**config.mk**
```make
export PLATFORM = ihp-sg13g2
export DESIGN_NAME = shift_mix_columns_flat
export DESIGN_NICKNAME = d
export VERILOG_FILES = /design/src/rtl/shift_mix_columns_if.sv /design/src/rtl/shift_mix_columns.sv /design/src/flat_wrapper.sv
export SDC_FILE = /design/constraint.sdc
export NUM_CORES = 1
export LEC_CHECK = 0
export BUFFER_PORTS_ARGS = -buffer_cell sg13g2_buf_2
export CAP_MARGIN = 20
export CORE_MARGIN = 20
export CORE_UTILIZATION = 52
export CTS_CLUSTER_SIZE = 7
export DETAILED_ROUTE_END_ITERATION = 16
export GPL_TIMING_DRIVEN = 0
export PLACE_DENSITY = 0.9
export SLEW_MARGIN = 40
export SYNTH_ARGS = -nofsm -noshare
export SYNTH_HDL_FRONTEND = slang
export SYNTH_SLANG_ARGS = --single-unit
export TNS_END_PERCENT = 30
```
**constraint.sdc**
```tcl
create_clock -name clock -period 1.1 [get_ports clock]
set_clock_uncertainty 0.1 [all_clocks]
set_input_delay 0.055 -clock clock [delete_from_list [all_inputs] [get_ports clock]]
set_output_delay 0.055 -clock clock [all_outputs]
set_load 0.02 [all_outputs]
```
**src/rtl/shift_mix_columns_if.sv**
```systemverilog
// Handshake bundle between the SubBytes FIFO, this stage and the AddRoundKey FIFO.
// Latency: none (wires only). Backpressure: carries the empty/full and rd/wr strobes.
// Ports: master = FIFO/environment side, slave = shift_mix_columns side.
interface shift_mix_columns_if;
    logic [127:0] in_state;
    logic         in_state_rd;
    logic         in_state_empty;
    logic [127:0] out_state;
    logic         out_state_wr;
    logic         out_state_full;
    logic         last_round;

    modport master (
        output in_state, in_state_empty, out_state_full,
        input  in_state_rd, out_state, out_state_wr, last_round
    );

    modport slave (
        input  in_state, in_state_empty, out_state_full,
        output in_state_rd, out_state, out_state_wr, last_round
    );
endinterface

```
**src/rtl/shift_mix_columns.sv**
```systemverilog
// AES ShiftRows + MixColumns round stage; the last round of each block bypasses MixColumns.
// Latency: 1 cycle pop-to-push (2 cycles when MIX_COLUMNS_PIPE_EN is defined), 1 state/cycle.
// Backpressure: pops only when the (first) register stage can accept; holds while downstream is full.
// Ports: clock, reset (sync, active-high); bus (slave modport) carries in_state/in_state_rd/
//        in_state_empty, out_state/out_state_wr/out_state_full and last_round.
// Optional macro MIX_COLUMNS_PIPE_EN: extra register between ShiftRows and MixColumns.
module shift_mix_columns #(
    parameter int NR    = 10,
    parameter int CNT_W = 4
) (
    input  logic              clock,
    input  logic              reset,
    shift_mix_columns_if.slave bus
);

    localparam logic [CNT_W-1:0] LAST_RCNT = CNT_W'(NR - 1);

    // Byte k (k = 4c + r) lives at bits [(15-k)*8 +: 8].
    function automatic logic [7:0] xtime(input logic [7:0] a);
        return {a[6:0], 1'b0} ^ (a[7] ? 8'h1b : 8'h00);
    endfunction

    function automatic logic [127:0] shift_rows(input logic [127:0] s);
        logic [127:0] o;
        o = '0;
        for (int c = 0; c < 4; c++) begin
            for (int r = 0; r < 4; r++) begin
                o[(15 - (4 * c + r)) * 8 +: 8] = s[(15 - (4 * ((c + r) % 4) + r)) * 8 +: 8];
            end
        end
        return o;
    endfunction

    function automatic logic [127:0] mix_columns(input logic [127:0] s);
        logic [127:0] o;
        logic [7:0]   a0, a1, a2, a3;
        o = '0;
        for (int c = 0; c < 4; c++) begin
            a0 = s[(15 - 4 * c) * 8 +: 8];
            a1 = s[(14 - 4 * c) * 8 +: 8];
            a2 = s[(13 - 4 * c) * 8 +: 8];
            a3 = s[(12 - 4 * c) * 8 +: 8];
            // 3a = xtime(a) ^ a
            o[(15 - 4 * c) * 8 +: 8] = xtime(a0) ^ xtime(a1) ^ a1 ^ a2 ^ a3;
            o[(14 - 4 * c) * 8 +: 8] = a0 ^ xtime(a1) ^ xtime(a2) ^ a2 ^ a3;
            o[(13 - 4 * c) * 8 +: 8] = a0 ^ a1 ^ xtime(a2) ^ xtime(a3) ^ a3;
            o[(12 - 4 * c) * 8 +: 8] = xtime(a0) ^ a0 ^ a1 ^ a2 ^ xtime(a3);
        end
        return o;
    endfunction

    logic [127:0]     out_reg;
    logic             out_valid;
    logic             out_last;
    logic [CNT_W-1:0] rcnt;

    logic             out_ready;
    logic             pop;
    logic             push;
    logic             is_last;

    assign out_ready = !out_valid || !bus.out_state_full;
    assign push      = !reset && out_valid && !bus.out_state_full;
    assign is_last   = (rcnt == LAST_RCNT);

    assign bus.in_state_rd  = pop;
    assign bus.out_state_wr = push;
    assign bus.out_state    = out_reg;
    assign bus.last_round   = out_last && push;

    // Round position of the state being popped; wraps at the end of each block.
    always_ff @(posedge clock) begin
        if (reset) begin
            rcnt <= '0;
        end else if (pop) begin
            rcnt <= is_last ? '0 : rcnt + 1'b1;
        end
    end

`ifdef MIX_COLUMNS_PIPE_EN
    logic [127:0] sr_reg;
    logic         sr_valid;
    logic         sr_last;
    logic         sr_ready;
    logic         load_out;

    // The first stage can take a new state when empty or when it moves on this cycle.
    assign load_out = sr_valid && out_ready;
    assign sr_ready = !sr_valid || out_ready;
    assign pop      = !reset && !bus.in_state_empty && sr_ready;

    always_ff @(posedge clock) begin
        if (reset) begin
            sr_reg   <= '0;
            sr_valid <= 1'b0;
            sr_last  <= 1'b0;
        end else if (pop) begin
            sr_reg   <= shift_rows(bus.in_state);
            sr_valid <= 1'b1;
            sr_last  <= is_last;
        end else if (load_out) begin
            sr_valid <= 1'b0;
        end
    end

    always_ff @(posedge clock) begin
        if (reset) begin
            out_reg   <= '0;
            out_valid <= 1'b0;
            out_last  <= 1'b0;
        end else if (load_out) begin
            out_reg   <= sr_last ? sr_reg : mix_columns(sr_reg);
            out_valid <= 1'b1;
            out_last  <= sr_last;
        end else if (push) begin
            out_valid <= 1'b0;
        end
    end
`else
    logic [127:0] shifted;

    assign pop     = !reset && !bus.in_state_empty && out_ready;
    assign shifted = shift_rows(bus.in_state);

    // A pop in the same cycle as a push reloads the register, keeping out_valid high.
    always_ff @(posedge clock) begin
        if (reset) begin
            out_reg   <= '0;
            out_valid <= 1'b0;
            out_last  <= 1'b0;
        end else if (pop) begin
            out_reg   <= is_last ? shifted : mix_columns(shifted);
            out_valid <= 1'b1;
            out_last  <= is_last;
        end else if (push) begin
            out_valid <= 1'b0;
        end
    end
`endif

endmodule

```
**src/flat_wrapper.sv**
```systemverilog
// flat-port wrapper written by rule: the top's interface ports become plain ports
module shift_mix_columns_flat 
#(
    parameter int NR    = 10,
    parameter int CNT_W = 4
)
  (clock, reset, bus_in_state, bus_in_state_empty, bus_out_state_full, bus_in_state_rd, bus_out_state, bus_out_state_wr, bus_last_round);
  shift_mix_columns_if bus_i ();
  input  logic clock;
  input  logic reset;
  input wire logic [$bits(bus_i.in_state)-1:0] bus_in_state;
  input wire logic [$bits(bus_i.in_state_empty)-1:0] bus_in_state_empty;
  input wire logic [$bits(bus_i.out_state_full)-1:0] bus_out_state_full;
  output wire logic [$bits(bus_i.in_state_rd)-1:0] bus_in_state_rd;
  output wire logic [$bits(bus_i.out_state)-1:0] bus_out_state;
  output wire logic [$bits(bus_i.out_state_wr)-1:0] bus_out_state_wr;
  output wire logic [$bits(bus_i.last_round)-1:0] bus_last_round;
  assign bus_i.in_state = bus_in_state;
  assign bus_i.in_state_empty = bus_in_state_empty;
  assign bus_i.out_state_full = bus_out_state_full;
  assign bus_in_state_rd = bus_i.in_state_rd;
  assign bus_out_state = bus_i.out_state;
  assign bus_out_state_wr = bus_i.out_state_wr;
  assign bus_last_round = bus_i.last_round;
  shift_mix_columns #(.NR(NR), .CNT_W(CNT_W)) u_core (.clock(clock), .reset(reset), .bus(bus_i));
endmodule
```
==> impl_metrics.yaml, run 1 <==
status:
  status: "finished with violations"
  violations: "max-fanout violations, negative setup slack"
setup_path:
  crit_fanout: 8
  critPathBufInv: 6
  critPathLaunchType: "flip-flop"
  critPathCaptureType: "flip-flop"
  path_cells: "nand2b_2 > buf_8 > or2_1 > buf_8 > and2_2 > buf_16 > buf_16 > buf_16 > buf_16 > a221oi_1"
  worstPathRequired_ns: 1.21
  crit_family: "buffers and inverters"
  critPathSlowestCell: "dfrbpq_2"
  path_class: "flip-flop to flip-flop"
  worstPathArrival_ns: 1.59
  crit_path_max_incr_delay_ns: 0.18
  cpMostUsedCell: "buf_16"
grt:
  grt-ovfl-total: 0
  grt_use_total_pct: 16.0
  antenna_found_initial: 0
  grt_first_pass_wirelength_microns: 98800
  grt_max_degree: 17
  grt_pass1_vias: 12109
drt:
  wire_per_inst_microns: 36.7
  ant_nets: 0
  wl_metal3_microns: 29200
  via_per_inst: 6.56
  wl_metal2_microns: 32300
  first_pass_iters: 5
  metal4WireLength_microns: 8740
  via_count: 12598
  drt-total-wl_microns: 70400
  remaining_drc_errors: 0
  drt_iter0_drc: 1180
floorplanning:
  die_w_microns: 236
  die-area_sq_um: 55700
  rows: 51
  die_h_microns: 236
  ios: 263
  initial_utilization_pct: 52.9
  core_region_area_sq_um: 37800
  tapCellCount: 0
power:
  powerDensity_nw_per_um2: 634
  ir_worst_vdd_mv: 10.4
  fin_total_pwr_mw: 18.5
  p_leak_nw: 848
sta:
  fmax_mhz: 677
  setup_ws_ns: -0.378
  tns_ns: -31.13
  slew_viol_final: 0
  tightestPinTransition_ns: 0.402
  setup_viol_count_final: 132
  post-route-period-util_pct: 134
  drv_fanout: 1
  rsz0062_at_grt: "true"
  min_period_ns: 1.48
  relSlewSlack_pct: 84.0
  hold_violations: 0
yosys:
  ys.flop_type: "dfrbpq_1"
  postSynthAreaPerCell_sq_um: 15.4
  ys_top_cells_by_area: "dfrbpq_1 33%, xnor2_1 25%, o21ai_1 9.3%"
  ys_warn_count: 1
  synth_cells: 1295
  synth.largest_area_cell: "dfrbpq_1"
  yosysMostFrequentCell: "xnor2_1"
  synth_common_cells: "339 x xnor2_1, 205 x o21ai_1, 134 x dfrbpq_1, 109 x buf_1, 103 x a21oi_1"
  ys_ff_latch: 134
  yosysSeqAreaShare_pct: 32.9
  netlist_area_sq_um: 20000
  synth_cell_types: 27
  synth_top_area_share_pct: 32.9
clocking:
  cts_tree: "done"
  clk_latency_ns: 0.38
  cts.sinks: 134
  cts_buffers: 49
  cts_max_level: 5
  clockBufferDepth: 3
  path_clk_slew_ns: 0.03
  cts-root-buf: "buf_8"
finish:
  post-route-util_pct: 77.3
  n_antenna_cell: 0
  syn_to_final_growth_pct: 46.2
  fin_nets: 2047
  drive_above_1_share_pct: 21.3
  final_area_sq_um: 29200
  finalNonFillerCells: 1919
placement:
  io_buffers: 186
  place_inst: 1692
  hpwl_microns: 49400
  postPlaceCellArea_sq_um: 23200
  gp_congestion: 0.583
flow_run:
  cap_viol_max_count: 0
worst_hold_path:
  min_path_type: "primary input to flip-flop"
## where the power goes
group	switching (mW)	internal, mW	total [mW]
Combinational	2.58	2.24	4.82
Clock	1.95	4.33	6.28
Sequential	0.194	7.21	7.40
## flip-flops by register name (all words and copies together) (netlist names)
signal and flops:
u_core.bus.out_state 128, u_core.rcnt 4, u_core.out_last 1, u_core.out_valid 1
## worst register-to-register path, stage delays in order (launching register included)
cell and delay, ns:
dfrbpq_2 0.18, nand2b_2 0.12, buf_8 0.09, or2_1 0.13, buf_8 0.09, and2_2 0.12
buf_16 0.09, buf_16 0.07, buf_16 0.08, buf_16 0.07, a221oi_1 0.18
## cells by family after synthesis
| logic type | count (synthesis) | synth area share, % |
|---|---|---|
| buffers and inverters | 165 | 6.86 |
| other | 1 | 0.0363 |
| AO/OA/AOI/OAI | 389 | 19.3 |
| multiplexers | 49 | 4.45 |
| AND/OR/NAND/NOR | 130 | 5.49 |
| flip-flops | 134 | 32.9 |
| XOR/XNOR | 427 | 31.0 |
## stage by stage
stage / hold slack, ns / setup slack [ns]
after floorplan: 0.0299 / -0.0988
after detailed placement: 0.128 / -0.925
after global routing: 0.0234 / -0.424
after CTS: -0.000872 / -0.356
final: 0.0369 / -0.378
after global placement: 0.113 / -0.299
## cells in the final DEF, fill, tap and decap left out, drive strengths merged
cell type and instances:
a21o 2, a21oi 103, a221oi 48, a22oi 31, and2 2, buf 505
dfrbpq 134, dlygate4sd3 141, inv 10, mux2 49, nand2 4, nand2b 2
nand3 1, nand4 2, nor2 53, nor2b 63, nor3 2, o21ai 205
or2 1, tiehi 134, xnor2 339, xor2 88
## final cells by class
cell class,instances,area (sq um)
Fill cell,1430,8550
Clock inverter,6,32.7
Tie cell,134,973
Multi-Input combinational cell,995,12200
Timing Repair Buffer,443,6110
Sequential cell,134,6570
Buffer,154,1810
Clock buffer,49,1500
Inverter,4,21.8
## metal layers
metal   vias to the layer above  track usage [%]  part of all wire (%)
Metal5                        -                0                  0.24
Metal4                       28             2.89                    12
Metal3                     1069             23.7                    41
Metal2                     5909             39.5                    46
Metal1                     5592                -                     -
## final timing paths
| path | from | end | slack (ns) | depth (start not counted) |
|---|---|---|---|---|
| worst max-delay path | u_core.rcnt[2] | u_core.bus.out_state[116] | -0.38 | 10 |
| worst min register to register | u_core.bus.out_state[69] | u_core.bus.out_state[69] | 0.23 | 2 |
| worst min-delay path | bus_in_state[31] | u_core.bus.out_state[3] | 0.04 | 4 |
| worst max register to register | u_core.rcnt[2] | u_core.bus.out_state[116] | -0.38 | 10 |
## repair_timing
action / 4_1_cts / 5_1_grt
pin swaps: 43 / 39
setup buffers: 29 / 20
resized for setup: 217 / 73
endpoints found under the hold margin: 131 / 0
endpoints found under the setup margin: 135 / 133
hold buffers: 141 / 0
(Power assumes the default switching activity.)
==> run 2, diff against run 1 <==
--- a/config.mk
+++ b/config.mk
@@ -5,14 +5,15 @@
 export SDC_FILE = /design/constraint.sdc
 export NUM_CORES = 1
 export LEC_CHECK = 0
+export ABC_AREA = 1
 export BUFFER_PORTS_ARGS = -buffer_cell sg13g2_buf_2
 export CAP_MARGIN = 20
 export CORE_MARGIN = 20
-export CORE_UTILIZATION = 52
+export CORE_UTILIZATION = 55
 export CTS_CLUSTER_SIZE = 7
 export DETAILED_ROUTE_END_ITERATION = 16
 export GPL_TIMING_DRIVEN = 0
-export PLACE_DENSITY = 0.9
+export PLACE_DENSITY = 0.88
 export SLEW_MARGIN = 40
 export SYNTH_ARGS = -nofsm -noshare
 export SYNTH_HDL_FRONTEND = slang
==> run 2 against run 1 <==
- the flow finishes with violations (negative hold slack, max-fanout violations, negative setup slack)
- register-to-register slack improved by 0.05 ns
- final cell count increased by 46%
- sequential power decreased by 3.9%
- area after synthesis increased by 37%
==> impl_metrics.yaml, run 2 <==
status:
  status: "finished with violations"
  violations: "negative hold slack, max-fanout violations, negative setup slack"
sta:
  setup_viol_count_final: 131
  timing.hold.ws_ns: -0.211
  rsz0062_at_grt: "true"
  relSlewSlack_pct: 85.6
  fmax_mhz: 700
  setup_ws_ns: -0.328
  slew_viol_final: 0
  hold_violations: 1
  tightestPinTransition_ns: 0.360
  drv_fanout: 1
  min_period_ns: 1.43
  post-route-period-util_pct: 130
  tns_ns: -24.29
finish:
  n_antenna_cell: 0
  drive_above_1_share_pct: 22.5
  post-route-util_pct: 74.1
  mostFrequentLayoutCells: "743 x nand2_1, 370 x xnor2_1, 212 x buf_2"
  syn_to_final_growth_pct: 32.1
  final_area_sq_um: 36300
  fillerInstances: 2088
  fin_nets: 2929
  finalNonFillerCells: 2801
  largest_reg_flops: 128
  final_common_cell: "nand2_1"
setup_path:
  path_class: "flip-flop to flip-flop"
  worstPathRequired_ns: 1.25
  critPathCaptureType: "flip-flop"
  critPathLaunchType: "flip-flop"
  r2r_start: "u_core.rcnt[0]"
  worstSetupEndpoint: "u_core.bus.out_state[109]"
  worstPathArrival_ns: 1.58
  r2r-end: "u_core.bus.out_state[109]"
  ff2ff_setup_slack_ns: -0.33
  startpoint: "u_core.rcnt[0]"
  reg2regPathDepth: 13
  crit_fanout: 8
placement:
  postPlaceCellArea_sq_um: 30400
  place_inst: 2612
  io_buffers: 140
  hpwl_microns: 58800
  gp_congestion: 0.540
floorplanning:
  initial_utilization_pct: 56.1
  die-area_sq_um: 69400
  die_w_microns: 263
  rows: 58
  core_region_area_sq_um: 48900
  ios: 263
  tapCellCount: 0
  die_h_microns: 263
yosys:
  yosysMostFrequentCell: "nand2_1"
  ys.flop_type: "dfrbpq_1"
  ys_ff_latch: 134
  ys_warn_count: 1
  synth_cell_types: 26
  synth_cells: 2245
  synth_common_cells: "811 x nand2_1, 370 x xnor2_1, 245 x a21oi_1, 177 x nand3_1, 149 x inv_1"
  postSynthAreaPerCell_sq_um: 12.2
  synth_top_area_share_pct: 23.9
  netlist_area_sq_um: 27500
  ys_top_cells_by_area: "dfrbpq_1 24%, nand2_1 21%, xnor2_1 20%"
  yosysSeqAreaShare_pct: 23.9
  synth.largest_area_cell: "dfrbpq_1"
drt:
  via_per_inst: 6.16
  via_count: 17252
  remaining_drc_errors: 0
  wire_per_inst_microns: 29.2
  drt_iter0_drc: 1593
  first_pass_iters: 6
  ant_nets: 0
  drt-total-wl_microns: 81800
power:
  p_leak_nw: 1140
  powerDensity_nw_per_um2: 514
  ir_worst_vdd_mv: 19.4
grt:
  antenna_found_initial: 0
  grt_max_degree: 17
  grt-ovfl-total: 0
  grt_first_pass_wirelength_microns: 120000
  grt_pass1_vias: 16427
  grt_use_total_pct: 15.0
clocking:
  cts_tree: "done"
  path_clk_slew_ns: 0.03
  cts-root-buf: "buf_8"
  cts_buffers: 49
  cts_max_level: 5
  clockBufferDepth: 3
  cts.sinks: 134
  clk_latency_ns: 0.38
worst_hold_path:
  min_path_type: "primary input to flip-flop"
  holdPathStages: 3
flow_run:
  cap_viol_max_count: 0
==> run 2: per-layer routing <==
layer | routed length, microns | GRT usage [%] | share of wire, % | vias up
Metal4 | 9870 | 2.53 | 12 | 32
Metal1 | - | - | - | 8005
Metal3 | 33500 | 22.0 | 41 | 1276
Metal5 | 247 | 0 | 0.30 | -
Metal2 | 38200 | 37.3 | 47 | 7939
==> run 2: critical path, cell delays in order, from the launching register on <==
cell      delay (ns)
dfrbpq_2        0.20
inv_4           0.03
nor4_2          0.15
buf_8           0.12
buf_16          0.07
inv_8           0.03
buf_16          0.07
buf_16          0.08
buf_4           0.08
buf_16          0.07
buf_16          0.07
nand3_1         0.07
nand2_2         0.06
a21oi_2         0.08
==> run 2: worst min-delay path by stage <==
stage,startpoint,end,slack [ns]
floorplan,bus_in_state_empty,u_core.out_valid,0.03
global placement,bus_in_state_empty,u_core.out_valid,0.11
detailed placement,bus_in_state_empty,u_core.out_valid,0.11
CTS,bus_out_state_full,u_core.out_valid,-0.23
global route,bus_out_state_full,u_core.out_valid,-0.22
finish,bus_out_state_full,u_core.out_valid,-0.21
==> run 2: power breakdown <==
part | switching [mW] | total [mW] | internal (mW)
sequential | 0.112 | 7.11 | 7.00
clock | 2.06 | 6.39 | 4.33
combinational | 2.92 | 5.13 | 2.21
==> run 2: stage by stage <==
step	total power, mW	setup slack (ns)
final	18.6	-0.328
after global routing	19.3	-0.388
after CTS	18.3	-0.245
after detailed placement	11.5	-1.00
after global placement	11.2	-0.169
after floorplan	10.4	0.0531
==> run 2: cell families after synthesis <==
logic type	synth area share (%)
compound gates	8.72
xor+xnor	23.7
buf+inv	14.4
flops	23.9
other cells	0.0264
simple gates	29.2
==> run 2: layout make-up <==
cell class              instances  area, sq um  area share, %
plain buffers                 204         3470           9.58
repair buffers                368         5220           14.4
multi-input cells            1746        17600           48.4
clock buffers                  49         1500           4.15
inverters                     160          924           2.55
tie cells                     134          973           2.68
flip-flops and latches        134         6570           18.1
clock inverters                 6         32.7         0.0901
==> run 2: repair_timing <==
action | in CTS | in global routing
hold endpoints to repair | 118 | 4
pin swaps | 20 | 40
setup endpoints to repair | 134 | 134
setup buffers | 7 | 9
gates resized for setup | 245 | 103
cloned | 0 | 0
hold buffers | 117 | 1
==> run 3, diff against run 2 <==
--- a/config.mk
+++ b/config.mk
@@ -10,6 +10,7 @@
 export CAP_MARGIN = 20
 export CORE_MARGIN = 20
 export CORE_UTILIZATION = 55
+export CTS_BUF_LIST = sg13g2_buf_4 sg13g2_buf_8
 export CTS_CLUSTER_SIZE = 7
 export DETAILED_ROUTE_END_ITERATION = 16
 export GPL_TIMING_DRIVEN = 0
==> run 3 against run 2 <==
- the run ends with max-fanout violations, negative setup slack unresolved
- count of clock-buffer cells in the layout stayed put
- non-clock buffer count is 37 lower
- cell area is 2.9% lower
- sequential share of layout area is 0.53 points higher
- clock power is 19% lower
- utilization is 2.1 points lower
- worst hold slack better by 0.23 ns
- final cell count is 1.3% lower
- critical path type unchanged
==> impl_metrics.yaml, run 3 (synthesis results as in run 2) <==
status:
  status: "finished with violations"
  violations: "max-fanout violations, negative setup slack"
floorplanning:
  rows: 58
  die_w_microns: 263
  tapCellCount: 0
  die-area_sq_um: 69400
  die_h_microns: 263
  core_region_area_sq_um: 48900
  ios: 263
  initial_utilization_pct: 56.1
drt:
  highest_layer: "Metal5"
  via_count: 16817
  drt_iter0_drc: 1388
  ant_nets: 0
  first_pass_iters: 5
  via_per_inst: 6.08
  remaining_drc_errors: 0
  drt-total-wl_microns: 78700
  wl_metal2_microns: 37500
  metal4WireLength_microns: 8470
  wl_metal3_microns: 32400
  wire_per_inst_microns: 28.5
sta:
  setup_ws_ns: -0.271
  setup_viol_count_final: 128
  fmax_mhz: 730
  slew_viol_final: 0
  post-route-period-util_pct: 125
  drv_fanout: 1
  hold_violations: 0
  tightestPinTransition_ns: 0.359
  relSlewSlack_pct: 85.7
  timing.hold.ws_ns: 0.0218
  min_period_ns: 1.37
  rsz0062_at_grt: "true"
grt:
  antenna_found_initial: 0
  grt_max_degree: 17
  grt_pass1_vias: 16127
  grt-ovfl-total: 0
  grt_use_total_pct: 14.5
  grt_first_pass_wirelength_microns: 117000
setup_path:
  critPathBufInv: 8
  crit_path_max_incr_delay_ns: 0.20
  worstPathRequired_ns: 1.17
  path_cells: "inv_4 > nor4_2 > buf_8 > buf_16 > inv_8 > buf_16 > buf_16 > buf_8 > buf_8 > nand3_1 > nand2_2 > a21oi_2"
  reg2regPathDepth: 12
  crit_fanout: 8
  critPathLaunchType: "flip-flop"
  critPathSlowestCell: "dfrbpq_2"
  r2r_start: "u_core.rcnt[0]"
  ff2ff_setup_slack_ns: -0.27
  worstPathArrival_ns: 1.45
  r2r-end: "u_core.bus.out_state[109]"
  path_class: "flip-flop to flip-flop"
  crit_family: "buffers and inverters"
  critPathCaptureType: "flip-flop"
clocking:
  cts.sinks: 134
  cts_buffers: 49
  cts_max_level: 5
  clockBufferDepth: 3
  clk_latency_ns: 0.31
  cts-root-buf: "buf_8"
  cts_tree: "done"
  path_clk_slew_ns: 0.03
finish:
  drive_above_1_share_pct: 22.7
  post-route-util_pct: 72.0
  syn_to_final_growth_pct: 28.3
  largest_reg_flops: 128
  n_antenna_cell: 0
  final_area_sq_um: 35200
  mostFrequentLayoutCells: "743 x nand2_1, 370 x xnor2_1, 208 x buf_2"
  finalNonFillerCells: 2764
  final_common_cell: "nand2_1"
  fin_nets: 2892
worst_hold_path:
  holdPathStages: 6
  min_path_type: "primary input to flip-flop"
  min-delay-start: "bus_in_state[39]"
  hold_end: "u_core.bus.out_state[0]"
power:
  p_leak_nw: 1170
  ir_worst_vdd_mv: 10.0
  powerDensity_nw_per_um2: 490
placement:
  postPlaceCellArea_sq_um: 30400
  place_inst: 2612
  io_buffers: 140
  hpwl_microns: 58800
  gp_congestion: 0.540
flow_run:
  cap_viol_max_count: 0
-- run 3: how the worst max path moves through the flow --
stage | startpoint | endpoint | cells past startpoint | slack, ns
after global routing | u_core.rcnt[0] | u_core.bus.out_state[109] | 12 | -0.33
final | u_core.rcnt[0] | u_core.bus.out_state[109] | 12 | -0.27
after detailed placement | u_core.rcnt[0] | u_core.bus.out_state[118] | 12 | -1.0
after global placement | u_core.rcnt[0] | u_core.bus.out_state[118] | 9 | -0.17
after CTS | u_core.rcnt[3] | u_core.bus.out_state[82] | 12 | -0.25
after floorplan | u_core.rcnt[0] | u_core.bus.out_state[64] | 9 | 0.05
-- run 3: through the flow --
step           setup slack, ns  TNS [ns]  power [mW]
2_1_floorplan           0.0531         0        10.4
3_3_place_gp            -0.169    -10.16        11.2
3_5_place_dp             -1.00    -91.55        11.5
4_1_cts                 -0.255    -20.72        16.9
5_1_grt                 -0.335    -30.53        17.9
6_report                -0.271    -21.41        17.2
-- run 3: tightest hold or removal path, stage by stage --
cell	delay (ns)
buf_8	0.06
nand2_2	0.05
nand3b_1	0.06
nand3_1	0.09
nand2_2	0.05
a21oi_2	0.04
-- run 3: cell type report --
| class | instances | area (sq um) |
|---|---|---|
| timing repair buffer | 331 | 4590 |
| inverter | 160 | 916 |
| sequential | 134 | 6570 |
| fill | 2232 | 13700 |
| clock inverter | 6 | 32.7 |
| clock buffer | 49 | 1160 |
| buffer | 204 | 3430 |
| tie | 134 | 973 |
| multi-input combinational | 1746 | 17600 |
-- run 3: power by group --
group	internal, mW	switching, mW
Combinational	2.14	2.84
Clock	3.28	1.88
Sequential	7.00	0.110
-- run 3: layer usage --
metal | track usage [%] | vias to the layer above
Metal1 | - | 7936
Metal5 | 0.0448 | -
Metal3 | 21.6 | 1171
Metal4 | 1.96 | 47
Metal2 | 36.1 | 7663
-- run 3: timing repair --
| item | CTS | global route |
|---|---|---|
| gates cloned | 0 | 0 |
| pin swaps | 33 | 34 |
| setup buffers | 10 | 4 |
| hold buffers | 83 | 0 |
| resized for setup | 246 | 99 |
| setup endpoints to repair | 134 | 133 |
| hold endpoints to repair | 89 | 0 |
